## src/rtl/cpu_types_pkg.sv

```systemverilog
// Shared CPU types: machine word, memory-stage FSM states and control-bit positions.
package cpu_types_pkg;

  typedef logic [31:0] word_t;

  typedef enum logic [1:0] {
    IDLE,
    WAIT,
    DONE
  } memstate_t;

  // MEMctrl bit positions
  localparam int MEM_RD  = 0;
  localparam int MEM_WR  = 1;
  localparam int MEM_BEQ = 2;
  localparam int MEM_BNE = 3;
  localparam int MEM_JMP = 4;

  // WBctrl bit positions
  localparam int WB_LINK = 2;

endpackage

```

## src/rtl/ll_sc_link.sv

```systemverilog
// LL/SC link register: remembers the last LL address until an SC, a matching
// snoop invalidation, or reset clears it.
module ll_sc_link
  import cpu_types_pkg::*;
(
  input  logic  i_clk,
  input  logic  i_rst_n,
  input  logic  i_set,
  input  logic  i_clr,
  input  word_t i_addr,
  input  logic  i_snoop_inv,
  input  word_t i_snoop_addr,
  input  word_t i_cmp_addr,
  output logic  o_link_match
);

  logic  r_valid;
  word_t r_addr;
  logic  w_valid_next;
  word_t w_addr_next;

  always_comb begin
    w_valid_next = r_valid;
    w_addr_next  = r_addr;
    if (i_set) begin
      w_valid_next = 1'b1;
      w_addr_next  = i_addr;
    end
    if (i_clr) begin
      w_valid_next = 1'b0;
    end
    // Compare against the post-update address so a snoop racing an LL to the same line wins.
    if (i_snoop_inv && (i_snoop_addr == w_addr_next)) begin
      w_valid_next = 1'b0;
    end
  end

  always_ff @(posedge i_clk or negedge i_rst_n) begin
    if (!i_rst_n) begin
      r_valid <= 1'b0;
      r_addr  <= '0;
    end else begin
      r_valid <= w_valid_next;
      r_addr  <= w_addr_next;
    end
  end

  assign o_link_match = r_valid && (r_addr == i_cmp_addr);

endmodule

```

## src/rtl/mem_stage.sv

```systemverilog
// Pipeline memory stage: dcache request sequencing, LL/SC, branch/jump
// resolution and the write-back payload for the MEM/WB latch.
module mem_stage
  import cpu_types_pkg::*;
#(
  parameter int unsigned MEMCTRL_W = 5,
  parameter int unsigned WBCTRL_W  = 4
) (
  input  logic                 CLK,
  input  logic                 nRST,
  input  logic                 ex_valid,
  input  word_t                aluout,
  input  word_t                store,
  input  word_t                baddr,
  input  word_t                jaddr,
  input  word_t                npc,
  input  logic                 zero,
  input  logic [4:0]           dest,
  input  logic [MEMCTRL_W-1:0] MEMctrl,
  input  logic [WBCTRL_W-1:0]  WBctrl,
  input  logic                 datomic,
  input  logic                 ihit,
  input  logic                 dhit,
  input  word_t                dmemload,
  input  logic                 snoop_inv,
  input  word_t                snoop_addr,
  output logic                 dmemREN,
  output logic                 dmemWEN,
  output word_t                dmemaddr,
  output word_t                dmemstore,
  output logic                 mem_stall,
  output logic                 redirect,
  output word_t                redirect_addr,
  output logic                 wb_valid,
  output word_t                wb_data,
  output logic [4:0]           wb_dest,
  output logic [WBCTRL_W-1:0]  wb_ctrl
);

  memstate_t r_state;
  memstate_t w_state_next;
  word_t     r_result;
  word_t     w_result_next;

  logic  w_memop;
  logic  w_sc_fail;
  logic  w_link_match;
  logic  w_ll_set;
  logic  w_sc_clr;
  logic  w_stall;
  logic  w_ren;
  logic  w_wen;
  word_t w_daddr;
  word_t w_dstore;
  logic  w_taken;
  logic  w_redirect;
  word_t w_redirect_addr;
  word_t w_wb_data;

  assign w_memop   = ex_valid & (MEMctrl[MEM_RD] | MEMctrl[MEM_WR]);
  assign w_sc_fail = w_memop & MEMctrl[MEM_WR] & datomic & ~w_link_match;

  ll_sc_link u_link (
    .i_clk        (CLK),
    .i_rst_n      (nRST),
    .i_set        (w_ll_set),
    .i_clr        (w_sc_clr),
    .i_addr       (aluout),
    .i_snoop_inv  (snoop_inv),
    .i_snoop_addr (snoop_addr),
    .i_cmp_addr   (aluout),
    .o_link_match (w_link_match)
  );

  always_ff @(posedge CLK or negedge nRST) begin
    if (!nRST) begin
      r_state  <= IDLE;
      r_result <= '0;
    end else begin
      r_state  <= w_state_next;
      r_result <= w_result_next;
    end
  end

  always_comb begin
    w_state_next  = r_state;
    w_result_next = r_result;
    w_stall       = 1'b0;
    w_ren         = 1'b0;
    w_wen         = 1'b0;
    w_daddr       = '0;
    w_dstore      = '0;
    w_ll_set      = 1'b0;
    w_sc_clr      = 1'b0;
    unique case (r_state)
      IDLE: begin
        if (w_sc_fail) begin
          // Failed SC never reaches the cache; it completes with result 0.
          w_stall       = 1'b1;
          w_result_next = '0;
          w_sc_clr      = 1'b1;
          w_state_next  = DONE;
        end else if (w_memop) begin
          w_stall      = 1'b1;
          w_state_next = WAIT;
        end
      end
      WAIT: begin
        w_stall  = 1'b1;
        w_ren    = MEMctrl[MEM_RD];
        w_wen    = MEMctrl[MEM_WR];
        w_daddr  = aluout;
        w_dstore = store;
        if (dhit) begin
          w_state_next = DONE;
          if (MEMctrl[MEM_RD]) begin
            w_result_next = dmemload;
            w_ll_set      = datomic;
          end else if (datomic) begin
            w_result_next = 32'd1;
            w_sc_clr      = 1'b1;
          end
        end
      end
      DONE: begin
        if (ihit) begin
          w_state_next = IDLE;
        end
      end
      default: begin
        w_state_next = IDLE;
      end
    endcase
  end

  assign w_taken    = (MEMctrl[MEM_BEQ] & zero) | (MEMctrl[MEM_BNE] & ~zero);
  assign w_redirect = ex_valid & (w_taken | MEMctrl[MEM_JMP]);

  always_comb begin
    w_redirect_addr = '0;
    if (w_redirect) begin
      w_redirect_addr = MEMctrl[MEM_JMP] ? jaddr : baddr;
    end
  end

  assign w_wb_data = WBctrl[WB_LINK] ? npc : (w_memop ? r_result : aluout);

  // Everything is forced low while reset is held, including pure passthroughs.
  assign dmemREN       = nRST & w_ren;
  assign dmemWEN       = nRST & w_wen;
  assign dmemaddr      = nRST ? w_daddr : '0;
  assign dmemstore     = nRST ? w_dstore : '0;
  assign mem_stall     = nRST & w_stall;
  assign redirect      = nRST & w_redirect;
  assign redirect_addr = nRST ? w_redirect_addr : '0;
  assign wb_valid      = nRST & ex_valid & ~w_stall;
  assign wb_data       = nRST ? w_wb_data : '0;
  assign wb_dest       = nRST ? dest : '0;
  assign wb_ctrl       = nRST ? WBctrl : '0;

endmodule
```

## config.mk

```make
export PLATFORM = ihp-sg13g2
export DESIGN_NAME = mem_stage
export DESIGN_NICKNAME = d
export VERILOG_FILES = /design/src/rtl/cpu_types_pkg.sv /design/src/rtl/ll_sc_link.sv /design/src/rtl/mem_stage.sv
export SDC_FILE = /design/constraint.sdc
export NUM_CORES = 1
export LEC_CHECK = 0
export BUFFER_PORTS_ARGS = -buffer_cell sg13g2_buf_2
export CORE_UTILIZATION = 46
export CTS_CLUSTER_SIZE = 6
export DETAILED_ROUTE_END_ITERATION = 7
export GPL_TIMING_DRIVEN = 0
export PLACE_DENSITY = 0.85
export SYNTH_ARGS = -nofsm -noshare
export SYNTH_HDL_FRONTEND = slang
export SYNTH_HIERARCHICAL = 1
export SYNTH_SLANG_ARGS = --single-unit
```

## constraint.sdc

```tcl
create_clock -name CLK -period 2.3 [get_ports CLK]
set_clock_uncertainty 0.2 [all_clocks]
set_input_delay 0.23 -clock CLK [delete_from_list [all_inputs] [get_ports CLK]]
set_output_delay 0.23 -clock CLK [all_outputs]
set_load 0.01 [all_outputs]
```

======== Yosys cells after proc, flatten, opt, wreduce, memory -nomap -nowiden ========
Index checks and enable logic that the tools add are counted.
storage, ports and cells
  bits in registers ....................... 67
  bits in latches ......................... 0
  memory bits (writable) .................. 0
  bits in read-only memories .............. 0
  input bits .............................. 246
  output and inout port bits .............. 142
  logic and storage cells ................. 78
  memories ................................ 0
cells by class
  add/sub/neg operators ................... 0
  $mul .................................... 0
  divide/modulo/power cells ............... 0
  magnitude comparators ................... 0
  equality and inequality tests ........... 9
  shift operators ......................... 0
  mux-type cells .......................... 39
  bitwise operators ....................... 19
  reductions and logical operators ........ 7
operators by type and width
  operator                                              count
  2-to-1 mux 32 bit                                     15
  equality test 32 bit                                  2
  one-hot mux 32 bit (2 select lines)                   1
  2-to-1 mux 1 bit                                      14
  bitwise AND 1 bit                                     13
  2-to-1 mux 2 bit                                      4
  != test 2 bit (second input constant)                 3
  != test 3 bit (second input constant)                 2
  one-hot mux 2 bit (3 select lines)                    1
  2-to-1 mux 5 bit                                      1
  2-to-1 mux 4 bit                                      1
  one-hot mux 1 bit (2 select lines)                    2
  AND reduction 4 bit                                   1
  inverter 1 bit                                        3
  OR 1 bit                                              3
  AND reduction 3 bit                                   1
  nonzero test 3 bit                                    1
  equality test 2 x 1 -> 1 bit (second input constant)  1
  equality test 2 bit (second input constant)           1
  logical AND 1 bit                                     2
  zero test 2 bit                                       1
  nonzero test 2 bit                                    1

======== Depth between registers and ports, before layout ========
Gate-level depths: netlist of the first run.
  depth in word-level cells ............... 9
  mapped depth ............................ 13
  gate-level depth less buffers ........... 11

======== Modules after synthesis ========
The synthesis of the first run kept the hierarchy.
modules (own cells, without submodules)
  module      instances  cells an instance  area an instance (um2)  seq. area each (um2)
  mem_stage   1          478                6,430.2                 1,665.6
  ll_sc_link  1          165                3,608.8                 1,616.6

======== Least setup slack after synthesis of the first run ========
Ideal clock, no wire load.
  kind .................................... register -> register
  start point ............................. register r_state[1]
  end point ............................... register u_link.r_valid
  setup time .............................. 0.128 ns
  data arrival time ....................... 1.535 ns
  data required time ...................... 1.972 ns
  slack ................................... 0.437 ns
  cell stages (with the launch flop) ...... 14
  buffers on the path ..................... 5
  period minus slack after synthesis ...... 1.863 ns
  path through ............................ dfrbpq_1 > buf_16 > nor2b_2 > and3_1 > buf_8 > buf_16 > and2_1 > buf_16 > buf_16 > mux2_2 > xnor2_1 > nand4_1 > nor4_1 > a21oi_1
between the ends
  word-level cells in the longest chain between the ends .. 6
  elaborated cells between the ends (all ways) .. 10
  classes of those cells .................. 2 x eq/ne; 5 x mux; 3 x reduce/logical
RTL lines
  item                                                              RTL line          source
  from (decl)                                                       mem_stage.sv:40   memstate_t r_state;
  from (signal assigned)                                            mem_stage.sv:80   r_state <= w_state_next;
  equality test 2 x 1 -> 1 bit *                                    mem_stage.sv:95   unique case (r_state)
  2-to-1 mux 1 bit *                                                mem_stage.sv:95
  named net w_ll_set                                                mem_stage.sv:48   logic w_ll_set;
  2-to-1 mux 32 bit *                                               ll_sc_link.sv:25  if (i_set) begin
  named net u_link.w_addr_next[13]                                  ll_sc_link.sv:20  word_t w_addr_next;
  equality test 32 bit *                                            ll_sc_link.sv:33  if (i_snoop_inv && (i_snoop_addr == w_addr_next)) begin
  logical AND 1 bit *                                               ll_sc_link.sv:33
  nonzero test 3 bit (no line) or 2-to-1 mux 1 bit (tied branches)  -
  to (signal assigned)                                              ll_sc_link.sv:43  r_valid <= w_valid_next;
  to (decl)                                                         ll_sc_link.sv:17  logic r_valid;
Mark *: on every way through the listed nets, which the timed path passes. The rest lies on a longest branch.
A chain may end at the register's enable or synchronous reset.

======== Worst setup path after layout of the first run ========
  start point ............................. input port aluout[3]
  end point ............................... register r_result[13]
between the ends
  word-level cells in the longest chain between the ends .. 6
RTL lines
  item                           RTL line          source
  from (decl)                    mem_stage.sv:12   input word_t aluout,
  equality test 32 bit           ll_sc_link.sv:48  assign o_link_match = r_valid && (r_addr == i_cmp_addr);
  logical AND 1 bit              ll_sc_link.sv:48
  named net w_link_match         mem_stage.sv:47   logic w_link_match;
  inverter 1 bit                 mem_stage.sv:61   assign w_sc_fail = w_memop & MEMctrl[MEM_WR] & datomic & ~w_link_match;
  bitwise AND 1 bit              mem_stage.sv:61
  != test 2 bit (no line)        -
  AND reduction 4 bit (no line)  -
  to (signal assigned)           mem_stage.sv:81   r_result <= w_result_next;
  to (decl)                      mem_stage.sv:42   word_t r_result;
The timed path passes the listed nets, and every way through them passes these cells.

==> results of run 1 <==
[repair_timing]
| item | CTS | global route |
|---|---|---|
| hold buffers | 48 | 2 |
| setup buffers | 1 | 4 |
| gates cloned | 0 | 0 |
| setup endpoints to repair | 61 | 57 |
| pin swaps | 4 | 6 |
| resized for setup | 16 | 13 |
| hold endpoints to repair | 48 | 2 |
[per-layer routing]
layer | global-route usage, % | wire length [um] | part of all wire, % | up-vias
Metal1 | - | - | - | 3227
Metal5 | 0 | 76 | 0.20 | -
Metal2 | 37.3 | 20100 | 52 | 3132
Metal3 | 22.4 | 16300 | 42 | 288
Metal4 | 0.833 | 1970 | 5.1 | 9
[worst max path at each step]
stage | depth (start not counted) | endpoint | start | slack, ns
2_1_floorplan | 13 | u_link/r_valid | r_state[1] | 0.44
3_3_place_gp | 6 | dmemaddr[19] | nRST | -0.22
3_5_place_dp | 12 | dmemaddr[29] | nRST | -0.50
4_1_cts | 12 | dmemaddr[29] | nRST | 0.006
5_1_grt | 13 | r_result[13] | aluout[3] | 0.006
6_report | 13 | r_result[13] | aluout[3] | 0.05
[stage by stage]
stage	setup WS, ns	cells	hold WS, ns	util (%)
6_report	0.0496	1167	0.00434	74.5
4_1_cts	0.00618	1161	0.000379	73.7
5_1_grt	0.00586	1167	0.00574	74.5
3_5_place_dp	-0.503	1082	0.101	65.8
3_3_place_gp	-0.224	1029	0.0972	64.0
2_1_floorplan	0.437	643	0.0803	-
[registers in the layout, summed over array words and instances, names as in the netlist]
register / cells
r_state: 2
u_link/r_valid: 1
u_link/r_addr: 32
r_result: 32
[worst max-delay path, stage by stage]
cell	delay (ns)
dlygate4sd3_1	0.36
buf_2	0.10
xor2_1	0.12
nor4_1	0.18
nand4_1	0.23
nor4_2	0.22
nor2b_2	0.09
nand3_1	0.05
and2_1	0.11
buf_8	0.10
buf_16	0.07
buf_1	0.16
a21o_1	0.19
[placed cells by master, fill, tap and decap left out, drive strengths merged]
cell type    synthesis  routed
nand2b              34      34
or2                  1       1
xnor2               35      35
a21o                32      32
and2               112     112
nand4               11      11
nor2                67      67
o21ai               39      39
dlygate4sd3          0      50
nand3                4       4
nor3                 1       1
inv                  8      21
nor4                 9       9
a21oi               38      38
buf                 47     508
mux2                67      67
nor2b               38      38
xor2                25      25
nand3b               1       1
a22oi                2       2
nand2                4       4
and3                 1       1
dfrbpq              67      67
[cells in the mapped netlist]
library cell	count	area [um2]
a21o_1	32	406
a21oi_1	38	345
a22oi_1	2	21.7
and2_1	112	1020
and3_1	1	12.7
buf_1	12	87.1
buf_16	10	454
buf_2	9	81.6
buf_4	3	43.5
buf_8	13	307
dfrbpq_1	67	3280
inv_1	7	38.1
inv_2	1	7.26
mux2_1	51	925
mux2_2	16	319
nand2_1	4	29.0
nand2b_1	34	308
nand3_1	4	36.3
nand3b_1	1	12.7
nand4_1	11	120
nor2_1	67	486
nor2b_1	36	327
nor2b_2	2	25.4
nor3_2	1	16.3
nor4_1	9	98.0
o21ai_1	39	354
or2_1	1	9.07
xnor2_1	35	508
xor2_1	25	363
[power breakdown]
part / internal, uW / switching, uW / total, uW
logic: 1090 / 826 / 1920
clock network: 1060 / 470 / 1530
registers: 2320 / 216 / 2530
[final cells by class]
| class | instances | area, um2 | area share, % |
|---|---|---|---|
| plain buffers | 47 | 973 | 6.17 |
| clock buffers | 17 | 749 | 4.75 |
| clock inverters | 13 | 70.8 | 0.449 |
| inverters | 8 | 47.2 | 0.299 |
| multi-input cells | 521 | 5790 | 36.7 |
| flip-flops and latches | 67 | 3280 | 20.8 |
| repair buffers | 494 | 4860 | 30.8 |
[kinds of logic after synthesis]
group / Yosys count
DFF: 67
AOI/OAI and AO/OA: 111
and+or+nand+nor: 283
muxes: 67
xor gates and xnor gates: 60
buffers and inverters: 55
==> results.toml, run 1 <==
[run_status]
status = "complete, but fails checks"
failed_checks = "fanout limit"

[placement]
place_congestion = 0.599
io_buffers = 386
dpl.hpwl_mm = 29.8
dpl_cell_area_um2 = 13900

[cells_and_area]
syn_to_final_growth_pct = 57.1
fin_area_um2 = 15800
nets = 1402
drive_above_1_share_pct = 40.7
fillers = 897
antenna_cells = 0

[floorplanning]
core_um2 = 21200
die_w_um = 183
pin_count = 388
die_area_um2 = 33400
tapCellCount = 0
fp-row-count = 38
die_h_um = 183
initial_utilization_pct = 47.4

[sta]
max_freq_mhz = 444
drv_fanout = 1
period_share_pct = 97.8
relSlewSlack_pct = 88.8
rsz0062_at_grt = "false"
final-max-slew-violation-count = 0
tightest_slew_ns = 0.280
fin_tns_setup_ns = 0
setup_viol = 0
hold_violations = 0
period_minus_slack_ns = 2.25

[synthesis]
ys.warnings.count = 4
ys_types = 29
synthXorXnorAreaFrac_pct = 8.68
ys_seq_area_share_pct = 32.7
syn_area_um2 = 10000
avgSynthCellArea_um2 = 15.6
synth-seq-cells = 67
synthSimpleGateAreaFrac_pct = 24.9
synth_compound_area_share_pct = 11.2
syn_inst = 643
synth_nets = 889
yosys-mux-area-fraction_pct = 12.4
synth_comb_area_leader = "simple AND/OR/NAND/NOR gates"

[hold_path]
whs_endpoint = "u_link/r_addr[8]"
hp-class = "in2reg"
hold_path_depth = 2
min-delay-start = "aluout[8]"

[setup_path]
worst_setup_path_end_kind = "flop"
worstSetupPathType = "in2reg"
cp_max_fo = 8
critPathLaunchType = "primary input"
r2r_start = "r_state[1]"
crit_arrival_ns = 2.21
r2r_setup_slack_ns = 0.10
r2r_end = "u_link/r_valid"
critical_path_required_ns = 2.26
reg2regPathDepth = 14

[clocking]
cts_root_buf = "buf_8"
clock_latency_ns = 0.29
cts_sinks = 67
path_clk_slew_ns = 0.03
cts_inserted_buffers = 17
ctsLongestPathBuffers = 2
tritoncts = "built"
cts-htree-levels = 4

[routing]
drt-initial-drc-count = 481
wl_per_cell_um = 32.9
drc_errors = 0
drt_pass1_iterations = 5
vias = 6656
ant_nets = 0
finalWirelength_mm = 38.4
post_drt_via_cell_ratio = 5.70

[global_routing]
grt_pass1_wl_mm = 53.6
grt_overflow = 0
grt_max_degree = 17
antenna_found_initial = 0
track_usage_pct = 14.7
grt_pass1_vias = 6679

[pwr]
total_power_uw = 5980
power.density_nw_per_um2 = 379
p_leak_uw = 0.507
ir_drop_uv = 15800

[run]
maxCapViolations = 0
(Power assumes the default switching activity.)
==> run 2: changes to the inputs <==
Settings changed: BUFFER_PORTS_ARGS -buffer_cell sg13g2_buf_2 to unset, CORE_UTILIZATION 46 to 59, DONT_BUFFER_PORTS set to 1, PLACE_DENSITY 0.85 to 0.78.
==> run 2 against run 1 <==
Effect of this change:
- the run still ends with fanout limit unresolved
- count of clock-buffer cells in the layout did not move
- wire length fell by 12%
- clock power fell by 41%
- first-iteration DRC count fell by 11%
- critical path depth rose by 2
- non-clock buffer count fell by 337
- core utilization rose by 0.90 points
- maximum frequency rose by 3.7%
- critical path type is now reg2reg
==> results.toml, run 2 (synthesized netlist as in run 1, its figures left out) <==
[global_routing]
grt_overflow = 0
grt_max_degree = 68
antenna_found_initial = 0
grt_pass1_vias = 5365
track_usage_pct = 15.4
grt_pass1_wl_mm = 45.3

[setup_path]
r2r_setup_slack_ns = 0.13
cp_cell_sequence = "buf_16 > nor2b_2 > and3_1 > buf_8 > buf_16 > buf_16 > and2_2 > buf_16 > buf_16 > buf_8 > mux2_1 > xnor2_1 > nand4_1 > nor4_2 > a21oi_1"
crit_slowest_cell = "nand4_1"
cpPeakStageDelay_ns = 0.21
crit_arrival_ns = 2.17
critPathLaunchType = "flop"
r2r_end = "u_link/r_valid"
worstSetupPathType = "reg2reg"
cp_max_fo = 8
critical_path_required_ns = 2.30
worst_setup_path_end_kind = "flop"
reg2regPathDepth = 15
r2r_start = "r_state[1]"
critical_path.most_common_cell = "buf_16"

[sta]
max_freq_mhz = 461
final-max-slew-violation-count = 0
relSlewSlack_pct = 88.6
fin_ws_ns = 0.130
setup_viol = 0
period_minus_slack_ns = 2.17
tightest_slew_ns = 0.286
drv_fanout = 1
period_share_pct = 94.3
hold_violations = 0

[clocking]
clock_latency_ns = 0.33
path_clk_slew_ns = 0.03
cts_inserted_buffers = 17
cts-htree-levels = 4
cts_root_buf = "buf_4"
ctsLongestPathBuffers = 2
cts_sinks = 67
tritoncts = "built"

[placement]
io_buffers = 0
dpl_cell_area_um2 = 10300
dpl.hpwl_mm = 24.1
place_ws_ns = -0.486
place_congestion = 0.662

[routing]
wl_metal4_mm = 2.21
finalWirelength_mm = 33.7
post_drt_via_cell_ratio = 6.87
vias = 5702
drt_pass1_iterations = 5
drc_errors = 0
metal3_length_mm = 15.3
ant_nets = 0
drt-initial-drc-count = 428
wl_per_cell_um = 40.6
wl_metal2_mm = 16.1

[floorplanning]
die_h_um = 165
die_w_um = 165
initial_utilization_pct = 60.0
core_um2 = 16700
tapCellCount = 0
die_area_um2 = 27400
pin_count = 388
fp-row-count = 34

[pwr]
seqPwrFrac_pct = 49.6
p_leak_uw = 0.384
power_switching_share_pct = 25.8
power.density_nw_per_um2 = 405
netSwitchingPower_uw = 1320
ir_drop_uv = 8830
combPwrFrac_pct = 32.7
total_power_uw = 5110
p_int_uw = 3790
share_clk_of_total_power_pct = 17.8

[cells_and_area]
antenna_cells = 0
final_cell_mix = "111 x and2_1, 92 x dlygate4sd3_1, 69 x buf_1"
final_common_cell = "and2_1"
drive_above_1_share_pct = 10.0
syn_to_final_growth_pct = 25.6
fillers = 674
reg.largest.list = "r_result (32), u_link/r_addr (32), r_state (2)"
fin_area_um2 = 12600
nets = 1065

[hold_path]
hp-class = "in2reg"
whs_endpoint = "u_link/r_valid"
hold_path_depth = 4
min-delay-start = "snoop_addr[23]"

[run_status]
failed_checks = "fanout limit"
status = "complete, but fails checks"

[run]
maxCapViolations = 0
-- run 2: cell count changes in the layout (fill, tap and decap cells not counted), moves of 3 or more --
cell           change
nor4_2             -3
buf_8             +15
buf_2            -386
dlygate4sd3_1     +42
buf_16            -16
nor4_1             +3
buf_1              +8
-- run 2: area by class of cell --
cell class | instances | area [um2] | area share, %
timing repair buffer | 158 | 2140 | 16.9
multi-input combinational | 521 | 5750 | 45.6
clock buffer | 17 | 392 | 3.11
buffer | 46 | 927 | 7.35
clock inverter | 13 | 70.8 | 0.561
sequential | 67 | 3290 | 26.1
inverter | 8 | 45.4 | 0.360
-- run 2: timing repair --
action | 4_1_cts | 5_1_grt
gates resized for setup | 18 | 8
hold buffers | 93 | 0
hold endpoints to repair | 134 | 0
setup buffers | 1 | 9
pin swaps | 12 | 9
endpoints found under the setup margin | 9 | 1
-- run 2: critical path: cells and delay by family (launching register included) --
family / cells / cell delay (ns)
and+or+nand+nor: 5 / 0.70
xor gates and xnor gates: 1 / 0.12
buffers and inverters: 7 / 0.54
muxes: 1 / 0.19
DFF: 1 / 0.20
AOI/OAI and AO/OA: 1 / 0.09
-- run 2: worst max path at each step --
stage	start	end	cells after the start
after floorplan	r_state[1]	u_link/r_valid	13
after global placement	r_state[1]	u_link/r_valid	13
after detailed placement	r_state[1]	u_link/r_valid	16
after CTS	nRST	r_state[0]	1
after global routing	r_state[0]	u_link/r_valid	15
final	r_state[1]	u_link/r_valid	15
-- run 2: power groups by stage --
| stage | Combinational [uW] | Clock [uW] | Sequential, uW |
|---|---|---|---|
| 4_1_cts | 1580 | 908 | 2520 |
| 2_1_floorplan | 1170 | 0 | 2470 |
| 3_3_place_gp | 1370 | 0 | 2500 |
| 5_1_grt | 1780 | 962 | 2570 |
| 3_5_place_dp | 1420 | 0 | 2520 |
| 6_report | 1670 | 907 | 2530 |
-- run 2: metal layers --
metal	track usage (%)	vias to the layer above	part of all wire [%]
Metal5	0	-	0.045
Metal4	1.10	4	6.6
Metal3	24.2	386	45
Metal2	38.0	2765	48
Metal1	-	2547	-
-- run 2: per-stage QoR --
step	cells	util [%]	hold slack [ns]	TNS (ns)
detailed placement	675	61.4	0.101	-0.486
global route	830	75.4	0.00668	-0.00104
floorplan	643	-	0.0803	0
finish	830	75.4	0.00731	0
CTS	799	73.8	0.000695	0
global placement	643	60.0	0.0973	0
